==> src/rtl/envelope_pkg.sv <==
// Shared envelope definitions: state encodings and saturating arithmetic helpers.
// ENVELOPE_EXP_RELEASE_EN (see envelope_level_gen) does not alter anything here.
package envelope_pkg;

   typedef enum logic [2:0] {
      ENV_IDLE    = 3'd0,
      ENV_ATTACK  = 3'd1,
      ENV_DECAY   = 3'd2,
      ENV_SUSTAIN = 3'd3,
      ENV_RELEASE = 3'd4
   } env_state_e;

   localparam logic [2:0] STATE_IDLE    = ENV_IDLE;
   localparam logic [2:0] STATE_ATTACK  = ENV_ATTACK;
   localparam logic [2:0] STATE_DECAY   = ENV_DECAY;
   localparam logic [2:0] STATE_SUSTAIN = ENV_SUSTAIN;
   localparam logic [2:0] STATE_RELEASE = ENV_RELEASE;

   function automatic logic [31:0] sat_add(input logic [31:0] a, input logic [31:0] b,
                                           input logic [31:0] ceil);
      logic [32:0] sum;
      sum = {1'b0, a} + {1'b0, b};
      return (sum > {1'b0, ceil}) ? ceil : sum[31:0];
   endfunction

   function automatic logic [31:0] sat_sub(input logic [31:0] a, input logic [31:0] b,
                                           input logic [31:0] floor);
      logic [31:0] diff;
      diff = a - b;
      if (b > a) return floor;
      return (diff < floor) ? floor : diff;
   endfunction

endpackage

==> src/rtl/envelope_level_gen.sv <==
// ADSR state machine and level register; advances only on ticks.
// ENVELOPE_EXP_RELEASE_EN selects an exponential release tail (level>>4, min 1).
module envelope_level_gen
   import envelope_pkg::*;
#(
   parameter int unsigned env_width_p     = 16,
   parameter int unsigned attack_step_p   = 16384,
   parameter int unsigned decay_step_p    = 8192,
   parameter int unsigned sustain_level_p = 32768,
   parameter int unsigned release_step_p  = 4096
) (
   input  logic                   clk,
   input  logic                   reset_n,
   input  logic                   tick,
   input  logic                   gate,
   output logic [env_width_p-1:0] level,
   output logic [2:0]             state
);

   localparam logic [env_width_p-1:0] full_c    = '1;
   localparam logic [env_width_p-1:0] sustain_c = env_width_p'(sustain_level_p);

   logic [env_width_p-1:0] level_q, level_d;
   logic [2:0]             state_q, state_d;
   logic [31:0]            rel_dec;

   always_comb begin
`ifdef ENVELOPE_EXP_RELEASE_EN
      rel_dec = 32'(level_q >> 4);
      if (rel_dec == '0) rel_dec = 32'd1;
`else
      rel_dec = 32'(release_step_p);
`endif
   end

   // Gate checks come first in each state so they win over threshold moves.
   always_comb begin
      level_d = level_q;
      state_d = state_q;
      if (tick) begin
         case (state_q)
            STATE_IDLE: begin
               if (gate) state_d = STATE_ATTACK;
            end
            STATE_ATTACK: begin
               if (!gate) begin
                  state_d = STATE_RELEASE;
               end else begin
                  level_d = env_width_p'(sat_add(32'(level_q), 32'(attack_step_p), 32'(full_c)));
                  if (level_d == full_c) state_d = STATE_DECAY;
               end
            end
            STATE_DECAY: begin
               if (!gate) begin
                  state_d = STATE_RELEASE;
               end else begin
                  level_d = env_width_p'(sat_sub(32'(level_q), 32'(decay_step_p), 32'(sustain_c)));
                  if (level_d == sustain_c) state_d = STATE_SUSTAIN;
               end
            end
            STATE_SUSTAIN: begin
               if (!gate) state_d = STATE_RELEASE;
            end
            STATE_RELEASE: begin
               if (gate) begin
                  state_d = STATE_ATTACK;
               end else begin
                  level_d = env_width_p'(sat_sub(32'(level_q), rel_dec, 32'd0));
                  if (level_d == '0) state_d = STATE_IDLE;
               end
            end
            default: begin
               state_d = STATE_IDLE;
               level_d = '0;
            end
         endcase
      end
   end

   always_ff @(posedge clk) begin
      if (!reset_n) begin
         level_q <= '0;
         state_q <= STATE_IDLE;
      end else begin
         level_q <= level_d;
         state_q <= state_d;
      end
   end

   assign level = level_q;
   assign state = state_q;

endmodule

==> src/rtl/envelope_adsr.sv <==
// ADSR amplitude envelope applied to a valid/ready sample stream, one output register.
// Build option ENVELOPE_EXP_RELEASE_EN switches to an exponential release tail.
module envelope_adsr
   import envelope_pkg::*;
#(
   parameter int unsigned width_p         = 12,
   parameter int unsigned env_width_p     = 16,
   parameter int unsigned attack_step_p   = 16384,
   parameter int unsigned decay_step_p    = 8192,
   parameter int unsigned sustain_level_p = 32768,
   parameter int unsigned release_step_p  = 4096
) (
   input  logic                   clk_i,
   input  logic                   reset_ni,
   input  logic                   gate_i,
   input  logic                   valid_i,
   input  logic [width_p-1:0]     data_i,
   output logic                   ready_o,
   output logic                   valid_o,
   output logic [width_p-1:0]     data_o,
   input  logic                   ready_i,
   output logic [env_width_p-1:0] env_level_o,
   output logic [2:0]             state_o
);

   logic                           valid_q;
   logic [width_p-1:0]             data_q;
   logic                           tick;
   logic [env_width_p-1:0]         level;
   logic [width_p+env_width_p-1:0] product;

   assign ready_o = ~valid_q | ready_i;
   assign tick    = valid_i & ready_o;
   // Uses the pre-update level: the level register only changes at this same edge.
   assign product = (width_p + env_width_p)'(data_i) * (width_p + env_width_p)'(level);

   envelope_level_gen #(
      .env_width_p    (env_width_p),
      .attack_step_p  (attack_step_p),
      .decay_step_p   (decay_step_p),
      .sustain_level_p(sustain_level_p),
      .release_step_p (release_step_p)
   ) u_level_gen (
      .clk    (clk_i),
      .reset_n(reset_ni),
      .tick   (tick),
      .gate   (gate_i),
      .level  (level),
      .state  (state_o)
   );

   always_ff @(posedge clk_i) begin
      if (!reset_ni) begin
         valid_q <= 1'b0;
         data_q  <= '0;
      end else if (tick) begin
         valid_q <= 1'b1;
         data_q  <= width_p'(product >> env_width_p);
      end else if (ready_i) begin
         valid_q <= 1'b0;
      end
   end

   assign valid_o     = valid_q;
   assign data_o      = data_q;
   assign env_level_o = level;

endmodule
==> config.mk <==
export PLATFORM = asap7
export DESIGN_NAME = envelope_adsr
export DESIGN_NICKNAME = d
export VERILOG_FILES = /design/src/rtl/envelope_pkg.sv /design/src/rtl/envelope_level_gen.sv /design/src/rtl/envelope_adsr.sv
export SDC_FILE = /design/constraint.sdc
export NUM_CORES = 1
export LEC_CHECK = 0
export BUFFER_PORTS_ARGS = -buffer_cell BUFx2_ASAP7_75t_R
export CELL_PAD_IN_SITES_DETAIL_PLACEMENT = 1
export CELL_PAD_IN_SITES_GLOBAL_PLACEMENT = 1
export CORE_MARGIN = 3
export CORE_UTILIZATION = 50
export CORNER = WC
export DETAILED_ROUTE_END_ITERATION = 8
export MAX_ROUTING_LAYER = M5
export PLACE_DENSITY_LB_ADDON = 0.1
export SLEW_MARGIN = 15
export SYNTH_ARGS = -nofsm -noshare
export SYNTH_HDL_FRONTEND = slang
export SYNTH_HIERARCHICAL = 1
export SYNTH_MINIMUM_KEEP_SIZE = 0
export SYNTH_SLANG_ARGS = --single-unit
==> constraint.sdc <==
# times in ps, capacitances in fF
create_clock -name clk_i -period 3740 [get_ports clk_i]
set_input_delay 935 -clock clk_i [delete_from_list [all_inputs] [get_ports clk_i]]
set_output_delay 935 -clock clk_i [all_outputs]
set_load 0.5 [all_outputs]
Word level (Yosys, flattened, before mapping)
Index checks and enable logic that the tools add are counted.
- bits in registers: 32
- bits of input ports: 17
- output and inout bits: 33
- word-level logic and storage cells: 71
- add/sub/neg operators: 3
- multipliers: 1
- $lt $le $gt $ge: 4
- eq/ne operators: 14
- multiplexer cells: 35
- bitwise operators: 4
- reductions and logical operators: 6
- operators with widths (cell ; count):
    $mux W16 ; 15
    $pmux W16 S4 ; 1
    $eq A16 B16 Y1 const B ; 2
    $lt A32 B16 Y1 const B ; 1
    $mul A12 B16 Y28 ; 1
    $mux W3 ; 8
    $add A16 B15 Y17 const B ; 1
    $gt A17 B16 Y1 const B ; 1
    $sub A16 B14 Y17 const B ; 1
    $gt A13 B16 Y1 const A ; 1
    $gt A14 B16 Y1 const A ; 1
    $logic_not A16 Y1 ; 1
    $sub A16 B13 Y16 const B ; 1
    $pmux W3 S5 ; 1
    $mux W1 ; 10
    $ne A2 B2 Y1 const B ; 5
    $ne A3 B2 Y1 const B ; 3
    $eq A3 B2 Y1 const B ; 2
    $reduce_and A6 Y1 ; 1
    $reduce_and A5 Y1 ; 1
    $eq A3 B1 Y1 const B ; 1
    $eq A3 B3 Y1 const B ; 1
    $logic_not A3 Y1 ; 1
    $not A1 Y1 ; 2
    4 further kinds ; 4

Longest topological paths before layout
Gate-level depths: netlist of the first run.
- depth in word-level cells: 13
- depth in mapped cells: 23
- mapped depth without buffers: 21

Hierarchy
Netlist of the first run, hierarchy kept.
- modules (own cells, without submodules) (module ; instances ; cells an instance ; area each (um^2) ; sequential area each (um^2)):
    envelope_adsr ; 1 ; 868 ; 91.869 ; 3.791
    envelope_level_gen ; 1 ; 153 ; 18.371 ; 5.540

Worst setup path before layout of the first run
Ideal clock, no wire load.
- path kind: in2reg
- start: input port data_i[5]
- end: register data_q[9] (netlist: data_o[9])
- setup time: 29.9 ps
- arrival: 1961.0 ps
- required time: 3710.1 ps
- slack: 1749.0 ps
- stages: 20
- buffers on the path: 2
- cells stage by stage: BUFx2 BUFx2 AND2x2 FAx1 INVx1 FAx1 XOR2x2 FAx1 INVx1 FAx1 XNOR2x1 OR3x1 OR3x1 OR2x2 OA21x2 OA21x2 OA211x2 OAI21x1 OR4x1 AND4x2
- cells in the longest elaborated chain, start to end: 1
- ends and longest elaborated chain (what ; RTL line ; RTL):
    from (decl) ; envelope_adsr.sv:17 ; input logic [width_p-1:0] data_i,
    $mul A12 B16 Y28 ; envelope_adsr.sv:35 ; assign product = (width_p + env_width_p)'(data_i) * (width_p + env_width_p)'(level);
    to (signal assigned) ; envelope_adsr.sv:58 ; data_q <= width_p'(product >> env_width_p);
    to (decl) ; envelope_adsr.sv:27 ; logic [width_p-1:0] data_q;
Every way passes these cells.
A chain may end at the register's enable or synchronous reset.

Worst setup path after layout of the first run
- start: input port ready_i
- end: output port ready_o
- cells in the longest elaborated chain, start to end: 1
- ends and longest elaborated chain (what ; RTL line ; RTL):
    from (decl) ; envelope_adsr.sv:21 ; input logic ready_i,
    $or A1 B1 Y1 ; envelope_adsr.sv:32 ; assign ready_o = ~valid_q | ready_i;
    to (decl) ; envelope_adsr.sv:18 ; output logic ready_o,
Every way passes these cells.

==> run metrics, run 1 <==
GRT busiest layer=M2; max_slew headroom=0.2572; fmax=505.5 MHz; commonest non-fill, non-tap cell in the layout=INVx1; syn avg cell area=~0.11 um^2; reg2reg start=u_level_gen/level[13]; Post-CTS Setup Inserts=0; CP Data Arrival Time=~1000 ps; worst r2r path cells=17; worst reg-to-reg setup slack=roughly 2500 ps; DR vias/cell=6.709; DIE AREA=~430 um^2; commonest cells after routing, fill and taps aside=247 x INVx1, 177 x AND2x2, 130 x FAx1; Critical Path Source Type=input pin; P_int=between 0.000015 and 0.00002 W; Post-Syn Instances=1021; synthesis-to-finish area growth=3.003%; setup TNS=0 ps; Slew @ Worst Pin=roughly 240 ps; Syn Std Cell Area=roughly 110 um^2; vias in the first global route=between 7000 and 8000; Filler Cells Inserted=1694; syn nets=approximately 1200; GR Util M4=0.02178; adder-cell share of the synthesized area=0.2752; largest family of logic cells by synthesized area=simple AND/OR/NAND/NOR gates; core region area=215.7 um^2; Root Buffer=BUFx4; Comb pwr share=0.295; sequential area share after synthesis=0.08464; P per Cell Area=slightly above 200 mW/mm^2; Cells on Worst Hold Path=2; Initial Util=0.5110; RSZ-0062 raised after global routing=no; drt first pass iters=4; Placer Congestion=approximately 0.62; ant diodes=0; Syn. warnings=33; peak supply drop=between 100 and 150 uV; Simple-Gate Fraction of Synth Area=0.2825; compound-cell area share of the yosys netlist=0.1102; final hold vios=0; outcome=finished clean; placed insts=approximately 1100; # port buffers=between 40 and 50; CTS tree=built; Final Critical Period=around 2000 ps; Setup violations, final=0; WL/cell=2.047 um; distinct cell type count after synthesis=44; Worst-path clk slew=around 33 ps; number of core rows=between 50 and 60; Worst-Skew Late Latency=a little over 80 ps; required time worst endpoint=roughly 2800 ps; xor/xnor share of the synthesized area=0.1044; first-pass GRT wire length=between 3 and 4 mm; DRC=0; Final #Nets=1169; Clock Power Share=0.342; Hold/Removal Path Class=reg -> reg; Net Sw Frac=0.2732; Slew Limit Fails=0; Die Width=approximately 21 um; skew final=between 5 and 6 ps; most used flip-flop cell after synthesis=DFFHQNx1; hold slack=105.1 ps; hold_sp=data_o[10]; GRT Residual Overflow=0; drt initial violations=151; Final WS setup=between 1500 and 2000 ps; clock sinks=32; maximum number of pins on one net before global-route repair=25; vias post-DR=7588; Resized cells post-CTS=0; I/O pins=50; Seq cells post-synth=32; Final Cycle Share=0.5290; Worst Hold Path EP=data_o[10]; ys async rst share=0; Non-Filler Instances=around 1100; final WL=~2.3 mm; Die Span Y=around 21 um; M3 usage=0.1323; hold_buf cts=0; CTS Buf Count=5; ANT nets after route=0; Sw Pwr=around 0.0000064 W; Seq pwr share=0.363; pre-CTS setup slack=around 1700 ps; max_cap viols=0; CP Capture Type=primary output; dpl hpwl=1.911 mm; H-tree depth=2; GR Util M2=0.1546; RR Endpoint=data_o[9]; Crit Path Max Fanout=7; share of cells above drive strength 1=0.4086; Max clock buf depth=2; gr usage total=0.08462; Setup CP Type=in -> out; leakage power=1713 nW
synth_stat cells, drive strengths merged (14+ instances only):
cell,instances,share of area
AO21,24,0.019
OR3,21,0.017
NAND2,41,0.033
INV,249,0.099
NOR2,25,0.020
AND4,14,0.014
AND3,28,0.022
XOR2,21,0.031
FA,130,0.24
BUF,58,0.044
DFFHQN,32,0.085
OR2,23,0.019
AND2,177,0.14
OA211,14,0.015
XNOR2,50,0.074
MAJ,29,0.035
OA21,35,0.032
layer usage:
layer	wire length, um	share of wire	vias to the layer above
M6	0	0	0
M2	940	0.41	4489
M4	212	0.092	28
M5	16	0.0069	0
M1	-	-	2781
M3	1145	0.49	290
M7	0	0	-
cell families (layout without fill, tap and decap cells):
kind of cell	after synthesis	in the layout
buf+inv	307	309
xor+xnor	71	71
fa+ha+maj	159	159
flops	32	32
simple gates	346	346
compound gates	106	106
power by group through the flow:
| stage | logic, W | registers [W] | clock network (W) |
|---|---|---|---|
| after detailed placement | 0.00000701 | 0.00000886 | 0 |
| after global placement | 0.00000699 | 0.00000886 | 0 |
| final | 0.00000695 | 0.00000855 | 0.00000807 |
| after CTS | 0.00000702 | 0.00000855 | 0.00000821 |
| after floorplan | 0.00000632 | 0.00000875 | 0 |
| after global routing | 0.00000727 | 0.00000856 | 0.00000840 |
worst max-delay path: stages:
cell   delay (ps)
BUFx2          23
OR2x2          48
BUFx2          37
worst max-delay path by stage:
stage	startpoint	endpoint	cells after the start
final	ready_i	ready_o	3
after detailed placement	data_i[5]	data_o[9]	19
after global routing	data_i[5]	data_o[9]	19
after floorplan	data_i[5]	data_o[9]	20
after CTS	ready_i	ready_o	3
after global placement	data_i[3]	data_o[9]	19
sequential cells by signal (all words and copies together) (netlist names):
name               flops
valid_o                1
u_level_gen/state      3
data_o                12
u_level_gen/level     16
cell type report:
type | count | area, um^2 | share of cell area
flip-flops and latches | 32 | 9.331 | 0.08218
clock inverters | 1 | 0.07290 | 0.0006420
clock buffers | 7 | 1.152 | 0.01014
multi-input cells | 682 | 85.13 | 0.7497
repair buffers | 52 | 3.791 | 0.03338
well taps | 108 | 3.149 | 0.02773
inverters | 249 | 10.92 | 0.09617
per-stage QoR:
stage	cell area (um^2)	total power, W	util
finish	113.5	0.00002356	0.5264
CTS	113.5	0.00002378	0.5264
detailed placement	112.3	0.00001587	0.5207
global placement	112.3	0.00001585	0.5207
floorplan	110.2	0.00001507	-
global route	113.5	0.00002423	0.5264
(Power assumes the default switching activity.)
==> inputs of run 2 (changes only) <==
- CORE_UTILIZATION: 50 -> 49
- clock period: 3740 -> 1860 ps (I/O delays scaled with it)
==> run 2 against run 1 <==
Effect of this change:
- global-route usage is 0.19 points higher
- via count is 2.0% lower
- register-to-register slack worse by 1900 ps
- critical path depth is 16 higher
- routed wire length is 1.7% higher
- die area is 1.5% higher
- largest cell class unchanged
- highest routed layer unchanged
==> run metrics, run 2 (synthesis gave the netlist of run 1 again) <==
Final Cycle Share=0.8022; Clock Power Share=0.360 (+0.018); P_int=0.00003098 W (+100%); Resized cells post-CTS=0 (unchanged); Max clock buf depth=2 (unchanged); final WL=2.354 mm (+1.7%); H-tree depth=2 (unchanged); Slew @ Worst Pin=239.2 ps (+1.495 ps); Setup CP Type=in -> reg; drt initial violations=186 (+23%); vias in the first global route=7431 (-0.87%); Net Sw Frac=0.2899 (+0.01669); CP Data Arrival Time=1552 ps (+508 ps); DRC=0 (unchanged); dpl hpwl=1.929 mm (+0.94%); Non-Filler Instances=1131 (unchanged); drt first pass iters=4 (unchanged); ant diodes=0 (unchanged); hold_buf cts=0 (unchanged); Final #Nets=1169 (unchanged); worst r2r path cells=17 (unchanged); skew final=6.770 ps (+1.573 ps); Worst-path clk slew=34 ps (about the same); Comb pwr share=0.269 (-0.026); commonest cells after routing, fill and taps aside=247 x INVx1, 177 x AND2x2, 130 x FAx1; DP Area=112.3 um^2 (unchanged); placed insts=1123 (unchanged); # port buffers=49 (unchanged); GRT Residual Overflow=0 (unchanged); Root Buffer=BUFx4; CTS Buf Count=5 (unchanged); DR vias/cell=6.574 (-2.0%); I/O pins=50 (unchanged); setup TNS=0 ps (unchanged); Final Critical Period=roughly 1500 ps; Setup violations, final=0 (unchanged); Slew Limit Fails=0 (unchanged); Worst Setup EP=data_o[9]; P per Cell Area=405.5 mW/mm^2 (+95%); Seq pwr share=0.371 (+0.008); Crit Path Max Fanout=21 (+14); Hold/Removal Path Class=reg -> reg; Worst-Skew Late Latency=84 ps (+2 ps); share of cells above drive strength 1=0.4086 (unchanged); Sw Pwr=0.00001335 W (+110%); first-pass GRT wire length=3.846 mm (+2.3%); Critical Path Source Type=input pin; synthesis-to-finish area growth=3.003% (unchanged); number of core rows=54 (unchanged); outcome=finished clean; RSZ-0062 raised after global routing=no; peak supply drop=247.8 uV (+90%); core region area=218.1 um^2 (+1.1%); commonest non-fill, non-tap cell in the layout=INVx1; Filler Cells Inserted=1718 (+1.4%); required time worst endpoint=1920 ps (-885 ps); max FFs per register=16 (unchanged); gr usage total=0.08652 (+0.001898); final non-filler cell area=113.5 um^2 (unchanged); CTS tree=built; critical path launch point=data_i[5]; WL/cell=2.081 um (+1.7%); Die Span Y=21.00 um (+0.72%); ANT nets after route=0 (unchanged); Placer Congestion=0.6109 (-0.84%); clock sinks=32 (unchanged); DIE AREA=441.0 um^2 (+1.5%); final hold vios=0 (unchanged); RR Endpoint=data_o[9]; Initial Util=0.5055 (-0.005535); fmax=670.2 MHz; Die Width=21.00 um (+0.72%); maximum number of pins on one net before global-route repair=25 (unchanged); max_cap viols=0 (unchanged); max_slew headroom=0.2525 (-0.004672); Post-CTS Setup Inserts=0 (unchanged); reg2reg start=u_level_gen/level[13]; CP Capture Type=flop; leakage power=1713 nW (about the same); worst reg-to-reg setup slack=561 ps (-1895 ps); vias post-DR=7435 (-2.0%)
[run 2: cell counts in the layout (fill, tap and decap cells not counted)]
Identical to the previous run, type by type.
[run 2: worst max-delay path: stages]
cell     delay, ps
BUFx2           69
AND2x2          54
FAx1            62
INVx1           27
FAx1           101
XOR2x2          75
FAx1            56
INVx1           29
FAx1           147
XNOR2x1         54
OR3x1           56
OR3x1           52
OR2x2           38
OA21x2          36
OA21x2          26
OA211x2         61
OAI21x1         47
OR4x1           39
AND4x2          50
[run 2: worst min-delay path by stage]
stage               startpoint          to  cells after the start
floorplan           data_o[10]  data_o[10]                      2
global placement    data_o[10]  data_o[10]                      2
detailed placement  data_o[10]  data_o[10]                      2
CTS                 data_o[10]  data_o[10]                      2
global route        data_o[10]  data_o[10]                      2
finish              data_o[10]  data_o[10]                      2
[run 2: stage by stage]
step	util	worst slack [ps]	power [W]	hold WS [ps]
final	0.5207	368.0	0.00004604	101.4
after global routing	0.5207	309.0	0.00004741	106.6
after CTS	0.5207	364.9	0.00004636	102.5
after detailed placement	0.5150	272.1	0.00003024	102.1
after global placement	0.5150	288.8	0.00003020	103.4
after floorplan	-	339.0	0.00002856	99.11
[run 2: power groups by stage]
stage / Combinational [W] / Sequential (W) / Clock (W)
after floorplan: 0.0000110 / 0.0000175 / 0
after global placement: 0.0000125 / 0.0000177 / 0
after detailed placement: 0.0000125 / 0.0000177 / 0
after CTS: 0.0000125 / 0.0000171 / 0.0000168
after global routing: 0.0000131 / 0.0000171 / 0.0000172
final: 0.0000124 / 0.0000171 / 0.0000166
[run 2: routing by layer]
| layer | wire [um] | GRT usage |
|---|---|---|
| M2 | 989 | 0.1622 |
| M7 | 0 | - |
| M5 | 30 | 0.007260 |
| M6 | 0 | - |
| M3 | 1117 | 0.1295 |
| M4 | 218 | 0.02235 |
[run 2: final cells by class]
class	instances	area, um^2	area share
clock buffers	7	1.152	0.01014
clock inverters	1	0.07290	0.0006420
inverters	249	10.92	0.09617
flip-flops and latches	32	9.331	0.08218
repair buffers	52	3.791	0.03338
multi-input cells	682	85.13	0.7497
well taps	108	3.149	0.02773
==> inputs of run 3 (changes only) <==
- clock period: 1860 -> 1473 ps (I/O delays scaled with it)
==> run 3 against run 2 <==
Effect of this change:
- count of clock-buffer cells in the layout unchanged
- critical endpoint is now data_o[8]
- setup slack got worse by 250 ps
- worst hold slack better by 4.0 ps
- global-route usage barely moved
- highest routed layer unchanged
- total power increased by 26%
- sequential share of layout area down 0.14 points
- clock power grew 25%
- clock skew is essentially flat
==> run metrics, run 3 (synthesis gave the netlist of run 1 again) <==
synthesis-to-finish area growth=4.788%; core region area=218.1 um^2 (unchanged); # port buffers=49 (unchanged); critical path buffer and inverter count=4 (+1); H-tree depth=2 (unchanged); max_cap viols=0 (unchanged); CP Data Arrival Time=1432 ps (-120 ps); Core Util, Final=0.5297 (+0.009025); hold_buf cts=0 (unchanged); GRT Residual Overflow=0 (unchanged); WL/cell=2.005 um (-3.7%); fmax=738.8 MHz; CTS Buf Count=5 (unchanged); hold slack=105.4 ps (+4.011 ps); final hold vios=0 (unchanged); critical path's top delay family=adder cells; critical path cell sequence=BUFx2 -> AND2x2 -> XNOR2x2 -> XNOR2x2 -> FAx1 -> INVx1 -> FAx1 -> INVx1 -> FAx1 -> INVx1 -> FAx1 -> XNOR2x2 -> AO21x1 -> OR3x1 -> AO21x1 -> OA21x2 -> AO21x2 -> OA21x2 -> OA211x2 -> AO221x1; DIE AREA=441.0 um^2 (unchanged); Worst-path clk slew=34 ps (about the same); vias in the first global route=7514 (+1.1%); CP Capture Type=flop; gr usage total=0.08621 (-0.0003067); dpl hpwl=1.991 mm (+3.3%); ANT nets after route=0 (unchanged); Critical Path Source Type=input pin; max_slew headroom=0.2406 (-0.01188); final non-filler cell area=115.5 um^2 (+1.7%); ant diodes=0 (unchanged); required time worst endpoint=1552 ps (-368 ps); drt first pass iters=4 (unchanged); peak supply drop=541.5 uV (+120%); outcome=finished clean; DR vias/cell=6.425 (-2.3%); number of core rows=54 (unchanged); Max clock buf depth=2 (unchanged); Final #Nets=1196 (+2.3%); share of cells above drive strength 1=0.4238 (+0.01521); leakage power=1750 nW (+2.2%); skew final=6.804 ps (+0.03443 ps); clock sinks=32 (unchanged); CTS tree=built; placed insts=1150 (+2.4%); Initial Util=0.5055 (unchanged); Post-CTS Setup Inserts=0 (unchanged); worst r2r path cells=21 (+4); Cells on Worst Hold Path=2 (unchanged); Die Width=21.00 um (unchanged); Crit Path Max Fanout=19 (-9.5%); commonest non-fill, non-tap cell in the layout=INVx1; Die Span Y=21.00 um (unchanged); max FFs per register=16 (unchanged); Hold/Removal Path Class=reg -> reg; Setup violations, final=0 (unchanged); Non-Filler Instances=1158 (+2.4%); commonest cells after routing, fill and taps aside=247 x INVx1, 177 x AND2x2, 130 x FAx1; Final Cycle Share=0.9189; setup TNS=0 ps (unchanged); drt initial violations=222 (+19%); Slew Limit Fails=0 (unchanged); Worst-Skew Late Latency=84 ps (about the same); DP Area=114.3 um^2 (+1.8%); slowest cell delay on critical path=129 ps (-19 ps); final WL=2.322 mm (-1.4%); Resized cells post-CTS=0 (unchanged); P per Cell Area=502.3 mW/mm^2 (+24%); I/O pins=50 (unchanged); most used cell, CP=FAx1; Root Buffer=BUFx4; DRC=0 (unchanged); vias post-DR=7440 (+0.067%); RSZ-0062 raised after global routing=no; Setup CP Type=in -> reg; Final Critical Period=approximately 1400 ps; first-pass GRT wire length=3.853 mm (+0.18%); Slew @ Worst Pin=243.0 ps (+3.803 ps); maximum number of pins on one net before global-route repair=25 (unchanged); instance count on the critical path=20 (+1); CP max-delay cell=FAx1; Placer Congestion=0.6195 (+1.4%)
## run 3: changes by cell type in the layout (fill, tap and decap cells not counted), sizes merged
cell	before	now
BUF	59	86
## run 3: final cells by class
type / count / area (um^2)
clock inverters: 1 / 0.07290
clock buffers: 7 / 1.152
multi-input cells: 682 / 85.13
fillers: 1712 / 102.6
well taps: 108 / 3.149
flip-flops and latches: 32 / 9.331
repair buffers: 79 / 5.759
inverters: 249 / 10.92
## run 3: layer usage
layer,routed length (um),part of all wire,GRT usage,vias to the layer above
M3,1108,0.48,0.1286,285
M2,975,0.42,0.1614,4291
M5,31,0.013,0.007351,0
M1,-,-,-,2838
M6,0,0,-,0
M7,0,0,-,-
M4,206,0.089,0.02306,26
## run 3: final timing paths
kind	endpoint	from	slack [ps]
worst max-delay path	data_o[8]	data_i[11]	119
worst min-delay path	data_o[10]	data_o[10]	105
worst max register to register	data_o[5]	u_level_gen/level[2]	201
worst min register to register	data_o[10]	data_o[10]	105
## run 3: where the power goes
group	internal, W	leakage (nW)	switching, W
logic	0.00000603	1640	0.00000803
registers	0.0000210	83.2	0.000000517
clock network	0.0000126	23.5	0.00000818
## run 3: stage by stage
stage | setup slack (ps) | total power, W
after floorplan | 48.79 | 0.00003562
after global placement | 24.47 | 0.00003822
after detailed placement | 26.32 | 0.00003827
after CTS | 115.9 | 0.00005835
after global routing | 61.47 | 0.00005988
final | 119.5 | 0.00005803
## run 3: tightest hold or removal path: cells and delay by family, from the launching register on
family / cells / cell delay, ps
AOI/OAI and AO/OA: 1 / 19
DFF: 1 / 86
and+or+nand+nor: 1 / 24
